### src/rtl/dram_pkg.sv
// dram_pkg
// Shared types and timing defaults for the DRAM command generator.
//   cmd_t   : 3-bit DRAM command encoding driven on cmd.
//   req_t   : request fields latched on accept.
//   tRP/tRCD/tRFC : default timing in controller clock cycles.
//   bank_idx() : builds the {rank,BG,bank} open-row table index.
package dram_pkg;

  localparam int ROW_BITS    = 15;
  localparam int COLUMN_BITS = 10;
  localparam int BG_BITS     = 2;
  localparam int BANK_BITS   = 2;
  localparam int IDX_BITS    = 1 + BG_BITS + BANK_BITS;
  localparam int NUM_ENTRIES = 1 << IDX_BITS;
  localparam int CNT_BITS    = 9;

  localparam int tRP  = 16;
  localparam int tRCD = 16;
  localparam int tRFC = 280;

  typedef enum logic [2:0] {
    CMD_NOP  = 3'd0,
    CMD_ACT  = 3'd1,
    CMD_RD   = 3'd2,
    CMD_WR   = 3'd3,
    CMD_PRE  = 3'd4,
    CMD_PREA = 3'd5,
    CMD_REF  = 3'd6
  } cmd_t;

  typedef struct packed {
    logic                   write;
    logic                   rank;
    logic [BG_BITS-1:0]     bg;
    logic [BANK_BITS-1:0]   bank;
    logic [ROW_BITS-1:0]    row;
    logic [COLUMN_BITS-1:0] col;
  } req_t;

  function automatic logic [IDX_BITS-1:0] bank_idx(input logic rank,
                                                   input logic [BG_BITS-1:0] bg,
                                                   input logic [BANK_BITS-1:0] bank);
    return {rank, bg, bank};
  endfunction

endpackage

### src/rtl/row_table.sv
// row_table
// Open-row table: one entry per {rank,BG,bank}, each holding an open bit and
// the currently open row.
//   clk, rst_n          : clock, asynchronous active-low reset (clears open bits)
//   rd_idx              : read address; rd_open/rd_row are registered (valid next cycle)
//   wr_en/wr_idx        : write port; wr_open sets/clears the open bit,
//   wr_open/wr_row        wr_row is stored only when opening
//   clear_all           : clears every open bit (refresh precharge-all)
//   any_open            : at least one entry is open
module row_table
  import dram_pkg::*;
(
  input  logic                clk,
  input  logic                rst_n,
  input  logic [IDX_BITS-1:0] rd_idx,
  output logic                rd_open,
  output logic [ROW_BITS-1:0] rd_row,
  input  logic                wr_en,
  input  logic [IDX_BITS-1:0] wr_idx,
  input  logic                wr_open,
  input  logic [ROW_BITS-1:0] wr_row,
  input  logic                clear_all,
  output logic                any_open
);

  logic [NUM_ENTRIES-1:0] open_reg;
  logic [ROW_BITS-1:0]    row_mem [NUM_ENTRIES];
  logic                   rd_open_reg;
  logic [ROW_BITS-1:0]    rd_row_reg;

  // Open bits live in flops so they can be cleared in one cycle and on reset.
  for (genvar gi = 0; gi < NUM_ENTRIES; gi++) begin : g_open
    always_ff @(posedge clk or negedge rst_n) begin
      if (!rst_n) begin
        open_reg[gi] <= 1'b0;
      end else if (clear_all) begin
        open_reg[gi] <= 1'b0;
      end else if (wr_en && (wr_idx == IDX_BITS'(gi))) begin
        open_reg[gi] <= wr_open;
      end
    end
  end

  // Row storage never needs clearing: an entry's row is only trusted while
  // its open bit is set, so this can map onto RAM.
  always_ff @(posedge clk) begin
    if (wr_en && wr_open) begin
      row_mem[wr_idx] <= wr_row;
    end
    rd_row_reg <= row_mem[rd_idx];
  end

  always_ff @(posedge clk or negedge rst_n) begin
    if (!rst_n) begin
      rd_open_reg <= 1'b0;
    end else begin
      rd_open_reg <= open_reg[rd_idx];
    end
  end

  assign rd_open  = rd_open_reg;
  assign rd_row   = rd_row_reg;
  assign any_open = |open_reg;

endmodule

### src/rtl/dram_cmd_gen.sv
// dram_cmd_gen
// Turns decoded read/write requests into DRAM ACT/PRE/RD/WR commands using an
// open-row table, and runs the refresh sequence (PREA x2, REF x2, tRFC wait).
//   CLK, nRST           : clock, asynchronous active-low reset
//   req_valid/req_ready : request handshake; req_* fields latched on accept
//   ref_req / ref_done  : refresh request (level) / completion pulse
//   cmd_valid, cmd, cmd_rank, cmd_BG, cmd_bank, cmd_row, cmd_col : command bus
//   req_done            : pulses with the RD/WR that completes a request
module dram_cmd_gen
  import dram_pkg::*;
#(
  parameter int tRP  = dram_pkg::tRP,
  parameter int tRCD = dram_pkg::tRCD,
  parameter int tRFC = dram_pkg::tRFC
) (
  input  logic                   CLK,
  input  logic                   nRST,
  input  logic                   req_valid,
  output logic                   req_ready,
  input  logic                   req_write,
  input  logic                   req_rank,
  input  logic [BG_BITS-1:0]     req_BG,
  input  logic [BANK_BITS-1:0]   req_bank,
  input  logic [ROW_BITS-1:0]    req_row,
  input  logic [COLUMN_BITS-1:0] req_col,
  input  logic                   ref_req,
  output logic                   ref_done,
  output logic                   cmd_valid,
  output cmd_t                   cmd,
  output logic                   cmd_rank,
  output logic [BG_BITS-1:0]     cmd_BG,
  output logic [BANK_BITS-1:0]   cmd_bank,
  output logic [ROW_BITS-1:0]    cmd_row,
  output logic [COLUMN_BITS-1:0] cmd_col,
  output logic                   req_done
);

  localparam logic [3:0] ST_IDLE         = 4'd0;
  localparam logic [3:0] ST_CHECK        = 4'd1;
  localparam logic [3:0] ST_PRE          = 4'd2;
  localparam logic [3:0] ST_WAIT_RP      = 4'd3;
  localparam logic [3:0] ST_ACT          = 4'd4;
  localparam logic [3:0] ST_WAIT_RCD     = 4'd5;
  localparam logic [3:0] ST_RW           = 4'd6;
  localparam logic [3:0] ST_REF_PREA     = 4'd7;
  localparam logic [3:0] ST_REF_WAIT_RP  = 4'd8;
  localparam logic [3:0] ST_REF          = 4'd9;
  localparam logic [3:0] ST_REF_WAIT_RFC = 4'd10;

  localparam logic [CNT_BITS-1:0] RP_LOAD  = CNT_BITS'(tRP - 1);
  localparam logic [CNT_BITS-1:0] RCD_LOAD = CNT_BITS'(tRCD - 1);
  localparam logic [CNT_BITS-1:0] RFC_LOAD = CNT_BITS'(tRFC - 1);

  logic [3:0]          state_reg, state_next;
  logic [CNT_BITS-1:0] cnt_reg, cnt_next;
  logic                phase_reg, phase_next;   // rank select for the paired PREA/REF cycles
  req_t                req_reg, req_next;

  logic                accept;
  logic                tbl_rd_open;
  logic [ROW_BITS-1:0] tbl_rd_row;
  logic                tbl_any_open;
  logic [IDX_BITS-1:0] tbl_rd_idx;
  logic [IDX_BITS-1:0] cur_idx;
  logic                tbl_wr_en;
  logic                tbl_clear_all;

  assign req_ready = nRST && (state_reg == ST_IDLE) && !ref_req;
  assign accept    = req_valid && req_ready;
  assign cur_idx   = bank_idx(req_reg.rank, req_reg.bg, req_reg.bank);

  // Look up the incoming request while idle so the registered table read is
  // ready exactly when CHECK needs it.
  assign tbl_rd_idx    = (state_reg == ST_IDLE) ? bank_idx(req_rank, req_BG, req_bank) : cur_idx;
  assign tbl_wr_en     = (state_reg == ST_PRE) || (state_reg == ST_ACT);
  assign tbl_clear_all = (state_reg == ST_REF_PREA);

  row_table u_row_table (
    .clk       (CLK),
    .rst_n     (nRST),
    .rd_idx    (tbl_rd_idx),
    .rd_open   (tbl_rd_open),
    .rd_row    (tbl_rd_row),
    .wr_en     (tbl_wr_en),
    .wr_idx    (cur_idx),
    .wr_open   (state_reg == ST_ACT),
    .wr_row    (req_reg.row),
    .clear_all (tbl_clear_all),
    .any_open  (tbl_any_open)
  );

  // Next-state logic. The shared counter is loaded when the timed command is
  // issued (PRE, ACT, last PREA) so the following command lands exactly
  // tRP/tRCD cycles later; REF_WAIT_RFC itself lasts tRFC cycles.
  always_comb begin
    state_next = state_reg;
    cnt_next   = (cnt_reg != '0) ? cnt_reg - CNT_BITS'(1) : '0;
    phase_next = phase_reg;
    req_next   = req_reg;

    case (state_reg)
      ST_IDLE: begin
        phase_next = 1'b0;
        if (ref_req) begin
          state_next = tbl_any_open ? ST_REF_PREA : ST_REF;
        end else if (accept) begin
          req_next.write = req_write;
          req_next.rank  = req_rank;
          req_next.bg    = req_BG;
          req_next.bank  = req_bank;
          req_next.row   = req_row;
          req_next.col   = req_col;
          state_next     = ST_CHECK;
        end
      end
      ST_CHECK: begin
        if (tbl_rd_open && (tbl_rd_row == req_reg.row)) begin
          state_next = ST_RW;
        end else if (tbl_rd_open) begin
          state_next = ST_PRE;
          cnt_next   = RP_LOAD;
        end else begin
          state_next = ST_ACT;
          cnt_next   = RCD_LOAD;
        end
      end
      ST_PRE:     state_next = ST_WAIT_RP;
      ST_WAIT_RP: begin
        if (cnt_reg == '0) begin
          state_next = ST_ACT;
          cnt_next   = RCD_LOAD;
        end
      end
      ST_ACT:      state_next = ST_WAIT_RCD;
      ST_WAIT_RCD: begin
        if (cnt_reg == '0) begin
          state_next = ST_RW;
        end
      end
      ST_RW:       state_next = ST_IDLE;
      ST_REF_PREA: begin
        if (!phase_reg) begin
          phase_next = 1'b1;
          cnt_next   = RP_LOAD;
        end else begin
          phase_next = 1'b0;
          state_next = ST_REF_WAIT_RP;
        end
      end
      ST_REF_WAIT_RP: begin
        if (cnt_reg == '0) begin
          state_next = ST_REF;
          phase_next = 1'b0;
        end
      end
      ST_REF: begin
        if (!phase_reg) begin
          phase_next = 1'b1;
        end else begin
          phase_next = 1'b0;
          state_next = ST_REF_WAIT_RFC;
          cnt_next   = RFC_LOAD;
        end
      end
      ST_REF_WAIT_RFC: begin
        if (cnt_reg == '0) begin
          state_next = ST_IDLE;
        end
      end
      default: state_next = ST_IDLE;
    endcase
  end

  always_ff @(posedge CLK or negedge nRST) begin
    if (!nRST) begin
      state_reg <= ST_IDLE;
      cnt_reg   <= '0;
      phase_reg <= 1'b0;
      req_reg   <= '0;
    end else begin
      state_reg <= state_next;
      cnt_reg   <= cnt_next;
      phase_reg <= phase_next;
      req_reg   <= req_next;
    end
  end

  // Command bus is a pure function of state; address fields stay 0 on NOP.
  always_comb begin
    cmd_valid = 1'b0;
    cmd       = CMD_NOP;
    cmd_rank  = 1'b0;
    cmd_BG    = '0;
    cmd_bank  = '0;
    cmd_row   = '0;
    cmd_col   = '0;
    case (state_reg)
      ST_PRE: begin
        cmd_valid = 1'b1;
        cmd       = CMD_PRE;
        cmd_rank  = req_reg.rank;
        cmd_BG    = req_reg.bg;
        cmd_bank  = req_reg.bank;
      end
      ST_ACT: begin
        cmd_valid = 1'b1;
        cmd       = CMD_ACT;
        cmd_rank  = req_reg.rank;
        cmd_BG    = req_reg.bg;
        cmd_bank  = req_reg.bank;
        cmd_row   = req_reg.row;
      end
      ST_RW: begin
        cmd_valid = 1'b1;
        cmd       = req_reg.write ? CMD_WR : CMD_RD;
        cmd_rank  = req_reg.rank;
        cmd_BG    = req_reg.bg;
        cmd_bank  = req_reg.bank;
        cmd_col   = req_reg.col;
      end
      ST_REF_PREA: begin
        cmd_valid = 1'b1;
        cmd       = CMD_PREA;
        cmd_rank  = phase_reg;
      end
      ST_REF: begin
        cmd_valid = 1'b1;
        cmd       = CMD_REF;
        cmd_rank  = phase_reg;
      end
      default: ;
    endcase
  end

  assign req_done = (state_reg == ST_RW);
  assign ref_done = (state_reg == ST_REF_WAIT_RFC) && (cnt_reg == '0);

endmodule

### config.mk
export PLATFORM = ihp-sg13g2
export DESIGN_NAME = dram_cmd_gen
export DESIGN_NICKNAME = d
export VERILOG_FILES = /design/src/rtl/dram_pkg.sv /design/src/rtl/row_table.sv /design/src/rtl/dram_cmd_gen.sv
export SDC_FILE = /design/constraint.sdc
export NUM_CORES = 1
export LEC_CHECK = 0
export BUFFER_PORTS_ARGS = -buffer_cell sg13g2_buf_2
export CORE_UTILIZATION = 30
export CTS_BUF_LIST = sg13g2_buf_4
export DETAILED_ROUTE_END_ITERATION = 10
export SYNTH_ARGS = -nofsm -noshare
export SYNTH_HDL_FRONTEND = slang
export SYNTH_SLANG_ARGS = --single-unit
### constraint.sdc
create_clock -name CLK -period 2.15 [get_ports CLK]
set_input_delay 0.43 -clock CLK [delete_from_list [all_inputs] [get_ports CLK]]
set_output_delay 0.43 -clock CLK [all_outputs]
set_load 0.02 [all_outputs]
Word-level counts from Yosys, hierarchy flattened --
Memory sizes are Yosys's and may differ from the RTL's. A register that Yosys moved wholly into a read port is not among the register bits. Index checks and enable logic that the tools add are counted.
Word-level totals: memory bits (writable) 480, memories kept 1, word-level logic and storage cells 277, output and inout port bits 37, register bits after elaboration 78
Memories:
- u_row_table.row_mem | words 32, width 15, read ports 1, clocked after Yosys merged registers in 1, write ports 1, RTL line row_table.sv:27 | logic [ROW_BITS-1:0] row_mem [NUM_ENTRIES];
Cells by class: $add $sub $neg 1, reduce and logical (&&, ||, !) cells 84, bitwise gates (word level) 1, muxes and demuxes 98, equality and inequality tests 49, $lt $le $gt $ge 1
Operators with widths (count):
- 5-bit == test (second input constant) | 16
- 1-bit 2-to-1 mux | 71
- 2-bit nonzero test | 32
- 9-bit 2-to-1 mux | 5
- 5-bit by 4-bit == test with 1-bit output (second input constant) | 8
- 4-bit case mux with 10 select lines | 1
- 1-bit logical AND | 38
- 4-bit 2-to-1 mux | 9
- 9-bit case mux with 4 select lines | 1
- 32-bit OR reduction | 1
- 5-bit by 3-bit == test with 1-bit output (second input constant) | 4
- 4-bit by 3-bit == test with 1-bit output (second input constant) | 4
- 15-bit == test | 1
- 15-bit 2-to-1 mux | 1
- 3-bit case mux with 5 select lines | 1
- 4-bit == test (second input constant) | 3
- 2-bit inequality test (second input constant) | 6
- 5-bit by 2-bit == test with 1-bit output (second input constant) | 2
- 10-bit 2-to-1 mux | 1
- 9-bit zero test | 1
- 9-bit nonzero test | 1
- 9-bit by 1-bit subtractor with 9-bit output (second input constant) | 1
- 4-bit by 2-bit == test with 1-bit output (second input constant) | 2
- 7-bit AND reduction | 1
- 21 further kinds | 23

Longest topological paths before layout --
depth in word-level cells 7, gate-level depth with buffers 12, gate-level depth less buffers 7

Hierarchy --
A second synthesis with hierarchy kept.
Unflattened totals: cell total of the unflattened synthesis 2236, area, all modules 51897.0 um^2
Modules (own cells, without submodules):
- row_table | instances 1, sequential area each 25866.1 um^2, cells each 1975, area each 47125.4 um^2
- dram_cmd_gen | instances 1, sequential area each 2204.5 um^2, cells each 261, area each 4771.6 um^2

Worst setup path before layout --
Ideal clock, no wire load.
path type flip-flop to output port, start point register cnt_reg[0], end point output ref_done, arrival 1.241 ns, path slack 0.479 ns, path buffers 3, cell stages (with the launch flop) 9, cell sequence dfrbpq_1 buf_16 or4_1 buf_4 nor4_2 nand2b_2 or2_1 buf_4 nor4_1
On the way: longest elaborated chain between the ends 2
RTL lines:
- start: declaration | RTL line dram_cmd_gen.sv:55 | logic [CNT_BITS-1:0] cnt_reg, cnt_next;
- start signal: assignment | RTL line dram_cmd_gen.sv:182 | cnt_reg <= cnt_next;
- 9-bit zero test | RTL line dram_cmd_gen.sv:236 | assign ref_done = (state_reg == ST_REF_WAIT_RFC) && (cnt_reg == '0);
- 1-bit logical AND | RTL line dram_cmd_gen.sv:236
- end: declaration | RTL line dram_cmd_gen.sv:27 | output logic ref_done,
No other way between the ends.

Worst setup path in the final report --
start point register state_reg[1], end point register u_row_table.rd_row_reg[2] (netlist: u_row_table.rd_row[2]) (read register of u_row_table.row_mem)
On the way: longest elaborated chain between the ends 2
RTL lines:
- start: declaration | RTL line dram_cmd_gen.sv:54 | logic [3:0] state_reg, state_next;
- start signal: assignment | RTL line dram_cmd_gen.sv:181 | state_reg <= state_next;
- 4-bit zero test | RTL line dram_cmd_gen.sv:74 | assign tbl_rd_idx = (state_reg == ST_IDLE) ? bank_idx(req_rank, req_BG, req_bank) : cur_idx;
- 5-bit 2-to-1 mux | RTL line dram_cmd_gen.sv:74
- end: declaration | RTL line row_table.sv:29 | logic [ROW_BITS-1:0] rd_row_reg;
No other way between the ends. A chain may end at the register's enable or synchronous reset.

==> flow_summary.ini <==
[run_status]
outcome = finished with violations
failed_checks = max-fanout violations

[logic_synthesis]
synth_xor_xnor_area_share_pct = 0.566
netlist_area_um2 = 51300
synth.yosys.seq_area_share_pct = 54.8
synth_comb_area_leader = multiplexers
synth_flop_cell = dfrbpq_1
ys_warn_count = 1
muxShareOfSynthArea_pct = 25.1
ys_types = 38
yosys.area_share.simple_pct = 9.61
avgSynthCellArea_um2 = 22.6
synth_compound_area_share_pct = 3.47
syn_inst = 2270
synth-seq-cells = 573

[route]
drt-initial-drc-count = 966
via_per_inst = 6.04
ant_nets = 0
drcViolationCount = 0
vias = 19303
drt-total-wl_mm = 114
detail_route.first_pass.iterations = 4
wl_per_cell_um = 35.7

[die]
ioPinCount = 72
num_rows = 108
core_um2 = 169000
die_h_um = 448
taps = 0
start_util_pct = 30.4
dieArea_um2 = 201000
die-width_um = 448

[finish]
diodes = 0
layout_common_cells = 602 x mux2_1, 565 x dfrbpq_1, 495 x tiehi
fillers = 10555
largest_reg_flops = 480
final_common_cell = mux2_1
nets = 3161
final_util_pct = 34.9
drive_above_1_share_pct = 12.4
area_growth_pct = 14.8

[power_and_ir_drop]
ir_drop_mv = 21.9
p_comb_share_pct = 36.5
power_frac_seq_pct = 50.8
p_sw_mw = 11.8
cell_internal_pwr_mw = 28.4
leakagePower_nw = 7150
power_frac_clock_pct = 12.6
swShare_pct = 29.3
power_density_nw_per_um2 = 682

[sta]
drv_slew = 0
drv_fanout = 1
final.setup_skew_ps = 37.6
period_needed_ps = 2070
fin_tns_setup_ps = 0
fin_crit_sh_pct = 96.3
setup_viol = 0
final_hold_viol_count = 0
rsz0062_at_grt = yes
slew_headroom_pct = 80.2
worst_pin_slew_ps = 496
clock.fmax_mhz = 483

[clocking]
h-tree-depth = 4
clkSinkCount = 573
clock_latency_ps = 560
cts_made_buffers = 120
path_clk_slew_ps = 50
cts_max_path_buffers = 3
cts_tree = done
cts-root-buf = buf_4

[setup_path]
cp_data_required_time_ps = 2590
worst-path-stages = 12
ff2ff_setup_slack_ps = 80
crit_end = u_row_table.rd_row[2]
crit_fanout = 8
crit_top_cell = buf_2
slowest_stage = mux2_2
worstRegToRegCells = 12
cp_slowest_stage_delay_ps = 300
worstSetupStartpoint = state_reg[1]
cp_cell_sequence = buf_1 -> nor4_1 -> buf_2 -> mux2_2 -> buf_8 -> buf_8 -> buf_2 -> mux2_1 -> o21ai_1 -> buf_2 -> o21ai_1 -> mux2_1
reg2reg_from = state_reg[1]
path_delay_family = buffers and inverters
critPathCaptureType = flip-flop
startpoint_type = flip-flop
r2r_end = u_row_table.rd_row[2]
critPathKind = reg2reg
crit_arrival_ps = 2510
cp.buffers_inverters = 6

[global_routing]
grt_pass1_vias = 20056
antenna_found_initial = 0
grt_overflow = 0
grt_pass1_wl_mm = 164
grtUsageTotal_pct = 7.23
grt_max_degree = 17

[hold_path]
min_path_type = in2reg

[place]
dpl.hpwl_mm = 85.8
gp_congestion = 0.474
port_buffers = 71

[job]
maxCapViolCount = 0
[power groups by stage]
stage	Combinational, mW	Clock (mW)	Sequential, mW
after floorplan	10.5	0	20.0
after global placement	14.1	0	20.5
after detailed placement	14.1	0	20.6
after CTS	14.3	5.07	20.4
after global routing	15.8	5.52	20.6
final	14.7	5.07	20.4
[cell type report]
type | instances | area, um2 | share of cell area, %
Inverter | 9 | 56.2 | 0.0956
Sequential cell | 573 | 28100 | 47.7
Timing Repair Buffer | 485 | 4890 | 8.32
Multi-Input combinational cell | 1442 | 19900 | 33.9
Tie cell | 495 | 3590 | 6.11
Clock inverter | 62 | 390 | 0.663
Clock buffer | 129 | 1870 | 3.18
[synthesized netlist by cell type, types with 2 or more instances]
cell	count	area share, %
o21ai_1	108	1.9
a21oi_1	41	0.73
a22oi_1	22	0.47
nand2_2	5	0.11
mux4_1	50	3.7
nand3b_1	3	0.074
xnor2_1	19	0.54
nand3_1	65	1.2
nand2b_1	50	0.88
and2_1	63	1.1
nand2_1	185	2.6
buf_16	4	0.35
buf_4	72	2.0
nor2b_1	11	0.19
a221oi_1	7	0.20
or4_1	7	0.20
or2_1	8	0.14
nor4_1	28	0.59
nor3_2	2	0.064
buf_1	74	1.0
nor2_2	2	0.042
mux2_1	604	21
buf_2	51	0.90
nand4_1	17	0.36
a21o_1	7	0.17
dfrbpq_1	573	55
nor2_1	118	1.7
inv_1	8	0.085
nor3_1	14	0.25
buf_8	44	2.0
[worst min path at each step]
stage                                           from                    endpoint  cells after the start
after CTS                                 req_col[9]                  req_reg[9]                      2
final                                     req_row[9]                 req_reg[19]                      2
after floorplan           u_row_table.row_mem[3][10]  u_row_table.row_mem[3][10]                      2
after global placement    u_row_table.row_mem[3][10]  u_row_table.row_mem[3][10]                      2
after global routing                            nRST                  cur_idx[0]                      1
after detailed placement     u_row_table.open_reg[0]     u_row_table.open_reg[0]                      2
[metrics by stage]
step                      cell area [um2]  cells  hold slack, ps  total power, mW  setup WS [ps]
after floorplan                     54800   2764             276             30.5            479
after global placement              55400   2946             293             34.6          -80.1
after detailed placement            55400   2946             300             34.7           -129
after CTS                           57900   3150            1.06             39.8           8.43
after global routing                58800   3195            9.23             41.9          -66.6
final                               58800   3195            98.8             40.1           78.9
[cell families (layout without fill, tap and decap cells)]
| group | Yosys count | count (layout) |
|---|---|---|
| other cells | 1 | 495 |
| simple gates | 583 | 583 |
| flops | 573 | 573 |
| compound gates | 185 | 185 |
| buf+inv | 254 | 685 |
| xor+xnor | 20 | 20 |
| mux | 654 | 654 |
[layer usage]
metal,track usage [%],share of wire [%],routed length [um],vias to the layer above
Metal5,0,0.14,154,-
Metal4,0.118,2.6,3000,18
Metal3,12.7,48,55100,438
Metal2,16.4,49,55800,9125
Metal1,-,-,-,9722
[timing repair]
| item | CTS | global route |
|---|---|---|
| pin swaps | 7 | 13 |
| setup buffers | 11 | 19 |
| resized for setup | 26 | 53 |
| endpoints found under the setup margin | 58 | 101 |
| hold buffers | 2 | 27 |
| hold endpoints to repair | 2 | 27 |
(Power assumes the default switching activity.)
